File: src/rtl/pipe_hazard_ctrl.sv
// pipe_hazard_ctrl: hazard and sequencing control for a 3-stage S1 -> S2 -> S3 pipeline.
//   Keeps a shadow scoreboard of the S2/S3 write destinations. S1 is stalled on a
//   read-after-write hazard. A small RUN/MULTI FSM holds S2 while a long-latency ALU op
//   executes there.
// Build option: define MULTI_BYPASS_EN to turn on operand forwarding.
//   - With forwarding, only S2 matches against a multi-cycle producer stall S1.
//   - Without it, fwd_a/fwd_b are tied to 00 and every S2/S3 match stalls S1.
// Ports:
//   clk, rst                 clock; synchronous active-high reset
//   s1_valid                 S1 holds a real instruction
//   s1_rs1/_used             source A of the S1 instruction and its read flag
//   s1_rs2/_used             source B of the S1 instruction and its read flag
//   s1_we, s1_wsel           destination write enable and destination register of S1
//   s1_multi                 S1 instruction is a multi-cycle ALU op
//   stall_s1                 hold the PC and the S1 register
//   bubble_s2                load zero controls into the S1/S2 register
//   hold_s2                  S1/S2 register keeps its value
//   bubble_s3                load zero controls into the S2/S3 register
//   fwd_a, fwd_b             operand source: 00 regfile, 01 S2 result, 10 S3 writeback
module pipe_hazard_ctrl #(
  parameter int unsigned MULTI_LAT = 4
) (
  input  logic       clk,
  input  logic       rst,
  input  logic       s1_valid,
  input  logic [4:0] s1_rs1,
  input  logic       s1_rs1_used,
  input  logic [4:0] s1_rs2,
  input  logic       s1_rs2_used,
  input  logic       s1_we,
  input  logic [4:0] s1_wsel,
  input  logic       s1_multi,
  output logic       stall_s1,
  output logic       bubble_s2,
  output logic       hold_s2,
  output logic       bubble_s3,
  output logic [1:0] fwd_a,
  output logic [1:0] fwd_b
);

  localparam int unsigned REG_W = 5;
  localparam int unsigned CNT_W = 4;
  localparam int unsigned FWD_W = 2;

  localparam logic [FWD_W-1:0] FWD_RF = 2'b00;
`ifdef MULTI_BYPASS_EN
  localparam logic [FWD_W-1:0] FWD_S2 = 2'b01;
  localparam logic [FWD_W-1:0] FWD_S3 = 2'b10;
`endif

  typedef enum logic {
    ST_RUN   = 1'b0,
    ST_MULTI = 1'b1
  } state_t;

  state_t             state_q, state_d;
  logic [CNT_W-1:0]   cnt_q, cnt_d;
  logic               s2_we_q, s2_we_d;
  logic [REG_W-1:0]   s2_wsel_q, s2_wsel_d;
  logic               s2_multi_q, s2_multi_d;
  logic               s3_we_q, s3_we_d;
  logic [REG_W-1:0]   s3_wsel_q, s3_wsel_d;

  logic a_s2, a_s3, b_s2, b_s3;
  logic raw;
  logic hold;

  // State and scoreboard registers.
  always_ff @(posedge clk) begin
    if (rst) begin
      state_q    <= ST_RUN;
      cnt_q      <= '0;
      s2_we_q    <= 1'b0;
      s2_wsel_q  <= '0;
      s2_multi_q <= 1'b0;
      s3_we_q    <= 1'b0;
      s3_wsel_q  <= '0;
    end else begin
      state_q    <= state_d;
      cnt_q      <= cnt_d;
      s2_we_q    <= s2_we_d;
      s2_wsel_q  <= s2_wsel_d;
      s2_multi_q <= s2_multi_d;
      s3_we_q    <= s3_we_d;
      s3_wsel_q  <= s3_wsel_d;
    end
  end

  // Source/destination matches; register 0 is hard-wired and never a hazard.
  always_comb begin
    a_s2 = s1_rs1_used && (s1_rs1 != '0) && s2_we_q && (s2_wsel_q == s1_rs1);
    a_s3 = s1_rs1_used && (s1_rs1 != '0) && s3_we_q && (s3_wsel_q == s1_rs1);
    b_s2 = s1_rs2_used && (s1_rs2 != '0) && s2_we_q && (s2_wsel_q == s1_rs2);
    b_s3 = s1_rs2_used && (s1_rs2 != '0) && s3_we_q && (s3_wsel_q == s1_rs2);
  end

  // Hazard detection and forwarding select.
  always_comb begin
    raw   = 1'b0;
    fwd_a = FWD_RF;
    fwd_b = FWD_RF;
`ifdef MULTI_BYPASS_EN
    // Only a multi-cycle producer still in S2 has no bypassable result yet.
    raw   = s1_valid && s2_multi_q && (a_s2 || b_s2);
    fwd_a = a_s2 ? FWD_S2 : (a_s3 ? FWD_S3 : FWD_RF);
    fwd_b = b_s2 ? FWD_S2 : (b_s3 ? FWD_S3 : FWD_RF);
`else
    raw   = s1_valid && (a_s2 || a_s3 || b_s2 || b_s3);
`endif
  end

  // Multi-cycle FSM: next state, counter and S2 hold.
  always_comb begin
    state_d = state_q;
    cnt_d   = cnt_q;
    hold    = 1'b0;
    case (state_q)
      ST_RUN: begin
        hold = s2_multi_q;
        if (s2_multi_q) begin
          // The RUN cycle that spots the op counts as its first cycle in S2.
          state_d = ST_MULTI;
          cnt_d   = CNT_W'(MULTI_LAT - 2);
        end
      end
      ST_MULTI: begin
        hold = (cnt_q != '0);
        if (cnt_q != '0) begin
          cnt_d = cnt_q - CNT_W'(1);
        end else begin
          state_d = ST_RUN;
        end
      end
      default: begin
        state_d = ST_RUN;
        cnt_d   = '0;
      end
    endcase
  end

  // Pipeline controls (hold wins over hazard) and scoreboard update.
  always_comb begin
    hold_s2   = hold;
    stall_s1  = hold | raw;
    bubble_s2 = raw & ~hold;
    bubble_s3 = hold;

    s2_we_d    = s2_we_q;
    s2_wsel_d  = s2_wsel_q;
    s2_multi_d = s2_multi_q;
    if (!hold) begin
      if (stall_s1 || !s1_valid) begin
        s2_we_d    = 1'b0;
        s2_wsel_d  = '0;
        s2_multi_d = 1'b0;
      end else begin
        s2_we_d    = s1_we;
        s2_wsel_d  = s1_wsel;
        s2_multi_d = s1_multi;
      end
    end

    s3_we_d   = hold ? 1'b0 : s2_we_q;
    s3_wsel_d = hold ? '0 : s2_wsel_q;
  end

endmodule

File: config.mk
export PLATFORM = ihp-sg13g2
export DESIGN_NAME = pipe_hazard_ctrl
export DESIGN_NICKNAME = d
export VERILOG_FILES = /design/src/rtl/pipe_hazard_ctrl.sv
export SDC_FILE = /design/constraint.sdc
export NUM_CORES = 1
export LEC_CHECK = 0
export ABC_AREA = 1
export CAP_MARGIN = 20
export CORE_MARGIN = 20
export CORE_UTILIZATION = 45
export DETAILED_ROUTE_END_ITERATION = 10
export DONT_BUFFER_PORTS = 1
export HOLD_SLACK_MARGIN = 0.12
export PLACE_DENSITY_LB_ADDON = 0.12
export SETUP_SLACK_MARGIN = 0.02
export SYNTH_ARGS = -nofsm -noshare
export SYNTH_HDL_FRONTEND = slang
export SYNTH_SLANG_ARGS = --single-unit
export TNS_END_PERCENT = 10
File: constraint.sdc
create_clock -name clk -period 2.4 [get_ports clk]
set_input_delay 0.48 -clock clk [delete_from_list [all_inputs] [get_ports clk]]
set_output_delay 0.48 -clock clk [all_outputs]
set_load 0.01 [all_outputs]
Word level (Yosys, flattened, before mapping)
Index checks and enable logic that the tools add are counted.
{"block": "op_classes", "add_sub_neg": 1, "n_eq_ne": 6, "mux": 10, "n_bitwise": 4, "reduce_logical": 21}
{"cell": "$eq A5 B5 Y1", "n": 4}
{"cell": "$logic_and A1 B1 Y1", "n": 11}
{"cell": "$reduce_bool A5 Y1", "n": 2}
{"cell": "$mux W4", "n": 2}
{"cell": "$pmux W4 S2", "n": 1}
{"cell": "$mux W5", "n": 1}
{"cell": "$logic_or A1 B1 Y1", "n": 4}
{"cell": "$mux W1", "n": 4}
{"cell": "$pmux W1 S2", "n": 2}
{"cell": "$reduce_bool A4 Y1", "n": 1}
{"cell": "$sub A4 B1 Y4 const B", "n": 1}
{"cell": "$ne A2 B1 Y1 const B", "n": 1}
{"cell": "$ne A2 B2 Y1 const B", "n": 1}
{"cell": "$not A1 Y1", "n": 2}
{"cell": "$reduce_and A2 Y1", "n": 1}
{"cell": "$reduce_or A2 Y1", "n": 1}
{"cell": "$and A1 B1 Y1", "n": 1}
{"cell": "$logic_not A1 Y1", "n": 1}
{"cell": "$or A1 B1 Y1", "n": 1}
{"block": "word_totals", "ff_bits": 18, "input_bits": 22, "out_inout_bits": 8, "word_cells": 49}

Logic depth before layout (Yosys ltp)
Gate-level depths: netlist (run 1).
{"block": "logic_depth", "depth_word": 11, "ltp_mapped": 11, "depth_no_buf": 11}

Worst setup path before layout (run 1)
No wires, ideal clock.
{"block": "synth_timing", "path_type": "in2out", "from": "input s1_rs1[3]", "to": "output bubble_s2", "arrival_time_ns": 1.000, "required_ns": 1.920, "setup_slack_ns": 0.920, "stages": 10, "cell_sequence": "inv_2 > nand2_1 > nand2_1 > nor2_1 > nand3_1 > nand2_1 > nand2_1 > nand2_2 > nand2_1 > nor2_1"}
{"block": "synth_between", "elab_chain_cells": 9}
{"element": "from (decl)", "line": "26", "text": "input logic [4:0] s1_rs1,"}
{"element": "$reduce_bool A5 Y1", "line": "91, 92"}
{"element": "$logic_and A1 B1 Y1", "line": "91, 92"}
{"element": "$logic_and A1 B1 Y1 (on tied branches) (2 in a row)", "line": "91, 92"}
{"element": "$logic_or A1 B1 Y1 (*) (3 in a row)", "line": "108", "text": "raw = s1_valid && (a_s2 || a_s3 || b_s2 || b_s3);"}
{"element": "$logic_and A1 B1 Y1 (*)", "line": "108"}
{"element": "$and A1 B1 Y1 (*)", "line": "145", "text": "bubble_s2 = raw & ~hold;"}
{"element": "to (decl)", "line": "34", "text": "output logic bubble_s2,"}
Every way passes the cells marked *; elsewhere a longest branch is shown, timed or not.

Worst setup path in the final report (run 1)
{"block": "layout_timing", "from": "register cnt_q[0]", "to": "output stall_s1"}
{"block": "layout_between", "elab_chain_cells": 3}
{"element": "from (decl)", "line": "57", "text": "logic [CNT_W-1:0] cnt_q, cnt_d;"}
{"element": "from (signal assigned)", "line": "80", "text": "cnt_q <= cnt_d;"}
{"element": "$reduce_bool A4 Y1", "line": "127", "text": "hold = (cnt_q != '0);"}
{"element": "$pmux W1 S2", "line": "117", "text": "case (state_q)"}
{"element": "net bubble_s3", "line": "36", "text": "output logic bubble_s3,"}
{"element": "$or A1 B1 Y1", "line": "144", "text": "stall_s1 = hold | raw;"}
{"element": "to (decl)", "line": "33", "text": "output logic stall_s1,"}
The timed path passes the listed nets, and every way through them passes these cells.

==> results.md, run 1 <==
* Status: finished, final reports clean
* Initial core utilization at roughly 50%
* Die footprint at between 0.01 and 0.015 mm^2
* Setup violations, final at 0
* Relative slew margins at 89.9%
* Hold_buf cts at 0
* N_diodes at 0
* R2R Setup Slk at between 1 and 1.5 ns
* Congestion Overflow GR at 0
* Routed Antenna Nets at 0
* Mapped Area at 0.00201 mm^2
* Max-cap violations at 0
* Design Area, Final at 0.00218 mm^2
* Max-fanout violation count at 0
* WS Path Type: reg2out
* RR Endpoint: s2_wsel_q[4]
* Cell variety after synth at 21
* Worst slew pin tran at between 0.2 and 0.3 ns
* Max Clock Freq at ~0.62 GHz
* CTS buffer count at 5
* Area Overhead vs Synth at 8.58%
* Leakage at about 0.12 uW
* Via Count at around 900
* Placed cell area at between 0.002 and 0.0025 mm^2
* Fraction of layout cells with a size suffix above 1 at 10.5%
* Clock skew at between 0.008 and 0.009 ns
* Dpl cells at between 150 and 200
* Unrepaired setup endpoints after global routing: no
* Clock tree root driver cell: buf_2
* Worst setup path startpoint: cnt_q[0]
* CTS clock-pin slew for the worst setup and hold paths at approximately 0.06 ns
* Crit start category: register
* Clock Latency Late Sink at about 0.2 ns
* Pre-Repair DR Iteration Count at 4
* Critical Path RT at 1.92 ns
* Syn Inst Count at approximately 150
* Final nets at around 190
* Tap cells at 0
* Core area at 0.00401 mm^2
* Setup Fix Bufs, Post-CTS at 0
* Io pins at 30
* TNS Setup at 0 ns
* Hold_ws at between 0.3 and 0.4 ns
* Initial antenna violation count at 0
* Flops & latches, synth at 18
* WP data arrival at approximately 1.1 ns
* Syn Area/Cell at 13.5 um^2
* H-tree Lvls at 2
* DRT iter0 DRCs at 56
* Most area-hungry cell type in the Yosys netlist: dfrbpq_1
* VDD IR-drop max at 2.73 mV
* Final Max Slew Viols at 0
* Crit path to: stall_s1
* Synth top area share at between 40% and 50%
* Wirelength, routed at between 3000 and 4000 um
* R2R cell count at 10
* Worst-case clock buffer depth at 2
* Pwr dens at about 270 mW/mm^2
* Hpwl dp at approximately 3200 um
* Area contributors post-synth: dfrbpq_1, nand2_1, nor2_1
* CTS resizes at 0
* Row count at 16
* Die width at 107 um
* CP max FO at 8
* Sequential share of the synthesized area at between 40% and 50%
* First-pass GRT wire length at about 6000 um
* Crit share post-route at between 60% and 70%
* Drt wl/cell at ~22 um
* WHS Path Cells at 2
* DIE HEIGHT at around 110 um
* CTS tree: done
* Worst reg2reg startpoint: cnt_q[0]
* DRC Markers at 0
* Vias in the first global route at roughly 900
* Largest net degree at the start of global routing at 9
* Worst Hold Class: reg2reg
* Synth warnings at 1
* Endpoints failing hold at 0
* Total GRT Usage at just over 5%
* Port bufs at 0
* Clock sink count at 18
* GP Congestion at ~0.5
* Post-Layout Cell Count at about 170
* Via/cell ratio at about 5.3
* Setup crit end kind: output pin
* Fin crit period at 1.60 ns
[report_power, final]
| group | switching [uW] | internal (uW) |
|---|---|---|
| clock | 68.8 | 43.9 |
| sequential | 8.23 | 420 |
| combinational | 36.6 | 20.9 |
| total | 114 | 485 |
[cells in the mapped netlist]
cell	instances
o21ai_1	7
nor2_2	3
tielo	1
xor2_1	7
nor3_2	2
dfrbpq_1	18
nand2_2	3
xnor2_1	6
a21oi_1	2
buf_1	5
nand2_1	41
nand4_1	1
a21oi_2	2
nor2b_1	4
nand3_1	9
nor2_1	18
inv_2	3
tiehi	1
nor4_1	1
inv_1	13
nor3_1	2
[registers in the layout (all words and copies together) (netlist names)]
name and flops:
s3_wsel_q 5, cnt_q 4, s2_multi_q 1, s3_we_q 1
s2_wsel_q 5, state_q 1, s2_we_q 1
[area by class of cell]
class                   count  area [um^2]
clock buffers               5         45.4
clock inverters             2         10.9
fillers                   233         1830
inverters                  16         92.5
multi-input cells         108          983
flip-flops and latches     18          882
tie cells                  22          160
repair buffers              1         7.26
[metrics by stage]
stage	power (uW)	setup WS [ns]	util [%]
6_report	599	0.797	54.4
5_1_grt	622	0.664	54.4
4_1_cts	602	0.776	54.4
3_5_place_dp	492	0.799	53.0
3_3_place_gp	490	0.826	53.0
2_1_floorplan	481	0.920	-
[placed cells by master, fill, tap and decap left out, types with 5 or more instances in the layout]
cell type / Yosys / routed
xnor2_1: 6 / 6
inv_1: 13 / 15
nand3_1: 9 / 9
buf_2: 0 / 5
nand2_1: 41 / 41
o21ai_1: 7 / 7
dfrbpq_1: 18 / 18
tiehi: 1 / 18
xor2_1: 7 / 7
nor2_1: 18 / 18
[worst max-delay path, cell delays in order (launching register included)]
cell and delay, ns:
dfrbpq_1 0.24, nor3_2 0.06, inv_1 0.05, nor2_2 0.04
inv_2 0.04, nor2_2 0.03, a21oi_2 0.20, inv_1 0.16
nand2_1 0.11
[routing by layer]
layer   wire (um)  global-route usage (%)  vias to the layer above
Metal1          -                       -                      494
Metal2       2060                    13.9                      390
Metal3       1670                    7.28                       20
Metal4        102                       0                        0
Metal5          0                       0                        -
[cells by family after synthesis]
group	synth area share [%]
AO/OA/AOI/OAI	5.51
XOR/XNOR	9.39
buffers and inverters	6.41
flip-flops	43.9
other	0.723
AND/OR/NAND/NOR	34.1
[worst min path at each step]
stage	startpoint	to	slack [ns]
after floorplan	s2_we_q	s3_we_q	0.28
after global placement	cnt_q[2]	cnt_q[2]	0.30
after detailed placement	s2_multi_q	s2_multi_q	0.30
after CTS	s2_multi_q	s2_multi_q	0.32
after global routing	rst	s2_multi_q	0.30
final	s2_multi_q	s2_multi_q	0.32
Note: power is estimated with default switching activity, not from simulation.
==> run 2, diff against run 1 <==
- clock period: 2.4 -> 1.6 ns (I/O delays scaled with it)
==> results.md, run 2 (synthesis results as in run 1) <==
* Via Count at 876 (-3.1%)
* Clock Latency Late Sink at 0.19 ns (about the same)
* Worst reg2reg startpoint: cnt_q[0]
* R2R Setup Slk at 0.38 ns (-0.78 ns)
* Max-cap violations at 0 (unchanged)
* Clock skew at 0.00932 ns (+0.00131 ns)
* Vias in the first global route at 910 (+1.0%)
* Fillers at 245 (+5.2%)
* Io pins at 30 (unchanged)
* Pre-Repair DR Iteration Count at 4 (unchanged)
* Die width at 107 um (unchanged)
* Status: finished, final reports clean
* Crit start category: register
* Wirelength, routed at 3630 um (-5.3%)
* H-tree Lvls at 2 (unchanged)
* Worst-case clock buffer depth at 2 (unchanged)
* Row count at 16 (unchanged)
* Max-fanout violation count at 0 (unchanged)
* Unrepaired setup endpoints after global routing: no
* WP data arrival at 1.09 ns (-0.03 ns)
* Worst slew pin tran at 0.245 ns (-0.00843 ns)
* Initial core utilization at 50.1% (unchanged)
* Pwr dens at 411 mW/mm^2 (+50%)
* Final Max Slew Viols at 0 (unchanged)
* Via/cell ratio at 5.09 (-3.1%)
* Max Clock Freq at slightly above 0.7 GHz
* Critical Path RT at 1.28 ns (-0.64 ns)
* Hpwl dp at 3020 um (-5.1%)
* Setup violations, final at 0 (unchanged)
* Highest-count cells in the layout ignoring fill and taps: nand2_1, nor2_1, dfrbpq_1, tiehi, inv_1
* Core area at 0.00401 mm^2 (unchanged)
* Leakage at 0.118 uW (-2.3%)
* Setup Fix Bufs, Post-CTS at 0 (unchanged)
* Grt Metal4 use at 0% (unchanged)
* N_diodes at 0 (unchanged)
* R2R cell count at 9 (-1)
* WHS Path Cells at 1 (-1)
* Clock tree root driver cell: buf_2
* CTS buffer count at 5 (unchanged)
* Crit share post-route at 88.2%
* TNS Setup at 0 ns (unchanged)
* Congestion Overflow GR at 0 (unchanged)
* VDD IR-drop max at 4.06 mV (+48%)
* Final nets at 194 (unchanged)
* Worst setup path startpoint: s2_wsel_q[3]
* Dpl cells at 165 (unchanged)
* CTS tree: done
* CP max FO at 4 (-4)
* Setup crit end kind: output pin
* Initial antenna violation count at 0 (unchanged)
* Grt Metal3 use at 7.70% (+0.42 points)
* Area Overhead vs Synth at 8.67% (about the same)
* Hold_sp: rst
* Hold Path Sink: s2_multi_q
* Placed cell area at 0.00212 mm^2 (unchanged)
* Biggest regs: s2_wsel_q: 5 flops, s3_wsel_q: 5 flops, cnt_q: 4 flops
* CTS clock-pin slew for the worst setup and hold paths at 0.06 ns (about the same)
* WS Path Type: reg2out
* DIE HEIGHT at 107 um (unchanged)
* RR Endpoint: s2_wsel_q[0]
* Total GRT Usage at 4.87% (-0.21 points)
* Worst Hold Class: in2reg
* Routed Antenna Nets at 0 (unchanged)
* DRC Markers at 0 (unchanged)
* Drt wl/cell at 21.1 um (-5.3%)
* Tap cells at 0 (unchanged)
* First-pass GRT wire length at 5700 um (-4.6%)
* Die footprint at 0.0114 mm^2 (unchanged)
* Design Area, Final at 0.00218 mm^2 (about the same)
* Largest net degree at the start of global routing at 9 (unchanged)
* Gr busiest metal: Metal2
* Hold_ws at 0.179 ns (-0.137 ns)
* Most common cell after layout, fill and taps aside: nand2_1
* Port bufs at 0 (unchanged)
* Metal2 usage at 12.4% (-1.5 points)
* DRT iter0 DRCs at 41 (-27%)
* Relative slew margins at 90.2% (+0.34 points)
* Endpoints failing hold at 0 (unchanged)
* GP Congestion at 0.501 (+0.68%)
* Fraction of layout cells with a size suffix above 1 at 11.0% (+0.58 points)
* Fin crit period at 1.41 ns
* Post-Layout Cell Count at 172 (unchanged)
* Tot Pwr at 896 uW (+50%)
* Clock sink count at 18 (unchanged)
[run 2: cell types whose count changed in the layout (fill, tap and decap cells not counted)]
cell,before,now
inv_2,3,4
inv_1,15,14
[run 2: stage by stage]
stage               setup slack (ns)  util [%]
finish                         0.189      54.5
global route                  0.0518      54.5
CTS                            0.128      54.4
detailed placement             0.321      53.0
global placement               0.345      53.0
floorplan                      0.440         -
[run 2: area by class of cell]
cell class | count | area (um^2) | share of cell area (%)
clock inverters | 2 | 10.9 | 0.499
tie cells | 22 | 160 | 7.32
inverters | 16 | 94.3 | 4.32
multi-input cells | 108 | 983 | 45.1
clock buffers | 5 | 45.4 | 2.08
flip-flops and latches | 18 | 882 | 40.4
repair buffers | 1 | 7.26 | 0.333
[run 2: how the worst max path moves through the flow]
| stage | depth (start not counted) | endpoint | slack, ns |
|---|---|---|---|
| global route | 10 | bubble_s2 | 0.05 |
| CTS | 8 | stall_s1 | 0.13 |
| global placement | 10 | bubble_s2 | 0.35 |
| floorplan | 10 | bubble_s2 | 0.44 |
| detailed placement | 9 | bubble_s2 | 0.32 |
| finish | 10 | bubble_s2 | 0.19 |
[run 2: critical path, cell delays in order (launching register included)]
cell and delay, ns:
dfrbpq_1 0.22, inv_1 0.07, nand2_1 0.04, nand2_1 0.05, nor2_1 0.06, nand3_1 0.08, nand2_1 0.04, nand2_1 0.07
nand2_2 0.05, nand2_1 0.07, nor2_1 0.13
[run 2: power by group]
| part | internal, uW | switching, uW |
|---|---|---|
| Combinational | 31.6 | 53.7 |
| Clock | 65.9 | 102 |
| Sequential | 630 | 12.5 |
| Total | 728 | 169 |
[run 2: routing by layer]
metal   share of wire [%]  vias up  wire length, um
Metal1                  -      496                -
Metal2                 52      366             1890
Metal3                 46       11             1660
Metal4                1.4        3               52
Metal5               0.77        -               28
[run 2: timing repair]
action	CTS	global route
hold buffers	0	0
gates resized for setup	0	1
setup endpoints to repair	0	1
==> run 3, diff against run 2 <==
- CELL_PAD_IN_SITES_DETAIL_PLACEMENT: not set -> 1
- CELL_PAD_IN_SITES_GLOBAL_PLACEMENT: not set -> 1
- SLEW_MARGIN: not set -> 20
==> results.md, run 3 (synthesis results as in run 1) <==
* Status: finished, final reports clean
* Tap cells at 0 (unchanged)
* DRC Markers at 0 (unchanged)
* Crit share post-route at 88.7% (+0.46 points)
* Initial core utilization at 50.1% (unchanged)
* Via/cell ratio at 5.13 (+0.68%)
* Unrepaired setup endpoints after global routing: no
* Initial antenna violation count at 0 (unchanged)
* Max Clock Freq at 0.705 GHz (-0.52%)
* Clock sink count at 18 (unchanged)
* WS Path Type: reg2out
* Drt wl/cell at 21.6 um (+2.2%)
* DRT iter0 DRCs at 19 (-54%)
* Worst Hold Class: in2reg
* Largest net degree at the start of global routing at 9 (unchanged)
* TNS Setup at 0 ns (unchanged)
* Wirelength, routed at 3710 um (+2.2%)
* RR Endpoint: s2_wsel_q[2]
* CP max FO at 8 (+4)
* Final Max Slew Viols at 0 (unchanged)
* Hold Path Sink: s2_multi_q
* Clock Latency Late Sink at 0.19 ns (about the same)
* Hold_buf cts at 0 (unchanged)
* Worst-case clock buffer depth at 2 (unchanged)
* Endpoints failing hold at 0 (unchanged)
* Hpwl dp at 3130 um (+3.7%)
* Via Count at 882 (+0.68%)
* Pre-Repair DR Iteration Count at 4 (unchanged)
* Leakage at 0.0955 uW (-19%)
* WHS Path Cells at 1 (unchanged)
* CTS clock-pin slew for the worst setup and hold paths at 0.05 ns (about the same)
* Placed cell area at 0.00212 mm^2 (unchanged)
* Area Overhead vs Synth at 8.85%
* VDD IR-drop max at 5.80 mV (+43%)
* Worst setup path startpoint: cnt_q[0]
* Biggest regs: s2_wsel_q: 5 flops, s3_wsel_q: 5 flops, cnt_q: 4 flops
* Core area at 0.00401 mm^2 (unchanged)
* Design Area, Final at 0.00219 mm^2 (+0.17%)
* Pwr dens at 408 mW/mm^2 (-0.53%)
* CTS tree: done
* Io pins at 30 (unchanged)
* Clock skew at 0.00409 ns (-0.00524 ns)
* Highest-count cells in the layout ignoring fill and taps: nand2_1, dfrbpq_1, tiehi, nor2_1, inv_1
* Fraction of layout cells with a size suffix above 1 at 11.6% (+0.58 points)
* Most common cell after layout, fill and taps aside: nand2_1
* GP Congestion at 0.507 (+1.3%)
* Congestion Overflow GR at 0 (unchanged)
* Worst slew pin tran at 0.247 ns (+0.00153 ns)
* Relative slew margins at 90.2% (about the same)
* WP data arrival at 1.10 ns (about the same)
* DIE HEIGHT at 107 um (unchanged)
* Routed Antenna Nets at 0 (unchanged)
* First-pass GRT wire length at 5950 um (+4.5%)
* CTS buffer count at 5 (unchanged)
* Vias in the first global route at 967 (+6.3%)
* Row count at 16 (unchanged)
* Port bufs at 0 (unchanged)
* Hold_sp: rst
* Place WS at 0.328 ns (+0.00762 ns)
* N_diodes at 0 (unchanged)
* Setup crit end kind: output pin
* Clock tree root driver cell: buf_2
* Final worst slack at 0.182 ns (-0.00735 ns)
* Crit start category: register
* Critical Path RT at 1.28 ns (about the same)
* Max-cap violations at 0 (unchanged)
* Worst reg2reg startpoint: cnt_q[0]
* Total GRT Usage at 5.00% (+0.13 points)
* R2R Setup Slk at 0.40 ns (+0.02 ns)
* Max-fanout violation count at 0 (unchanged)
* Fin crit period at 1.42 ns (+0.00735 ns)
* Final nets at 194 (unchanged)
* Setup Fix Bufs, Post-CTS at 0 (unchanged)
* H-tree Lvls at 2 (unchanged)
* R2R cell count at 10 (+1)
* Setup violations, final at 0 (unchanged)
* Die width at 107 um (unchanged)
* Die footprint at 0.0114 mm^2 (unchanged)
-- run 3: cell types whose count changed in the layout (fill, tap and decap cells not counted) --
| cell | change |
|---|---|
| nor2_1 | -1 |
| nor2_2 | +1 |
-- run 3: layout make-up --
| cell class | instances | area [um^2] |
|---|---|---|
| fillers | 325 | 1820 |
| multi-input cells | 108 | 987 |
| flip-flops and latches | 18 | 882 |
| tie cells | 22 | 160 |
| inverters | 16 | 94.3 |
| clock buffers | 5 | 45.4 |
| clock inverters | 2 | 10.9 |
| repair buffers | 1 | 7.26 |
-- run 3: timing repair --
item	CTS	global route
endpoints found under the hold margin	0	0
gates resized for setup	0	2
endpoints found under the setup margin	0	1
-- run 3: report_power, final --
group / switching [uW] / internal, uW
Clock: 98.1 / 65.8
Combinational: 54.1 / 31.4
Sequential: 12.9 / 631
Total: 165 / 728
-- run 3: metal layers --
layer	global-route usage (%)	up-vias	share of wire, %	routed length (um)
Metal3	8.36	9	50	1860
Metal1	-	496	-	-
Metal2	12.1	377	48	1780
Metal4	0.0435	0	1.7	63
Metal5	0	-	0	0
-- run 3: stage by stage --
| stage | hold slack [ns] | total power [uW] | utilization [%] | cells |
|---|---|---|---|---|
| after global routing | 0.144 | 930 | 54.6 | 172 |
| after CTS | 0.169 | 897 | 54.4 | 172 |
| after floorplan | 0.278 | 722 | - | 169 |
| after global placement | 0.298 | 736 | 53.0 | 165 |
| after detailed placement | 0.305 | 739 | 53.0 | 165 |
| final | 0.174 | 893 | 54.6 | 172 |
-- run 3: worst max-delay path: stages, from the launching register on --
cell      delay, ns
dfrbpq_1       0.23
nor3_2         0.06
inv_1          0.04
nor2_2         0.04
inv_2          0.04
nor2_2         0.03
a21oi_2        0.21
inv_1          0.16
nand2_1        0.11
-- run 3: how the worst max path moves through the flow --
stage,cells after the start,end
floorplan,10,bubble_s2
global placement,10,bubble_s2
detailed placement,8,bubble_s2
CTS,10,bubble_s2
global route,10,bubble_s2
finish,8,stall_s1
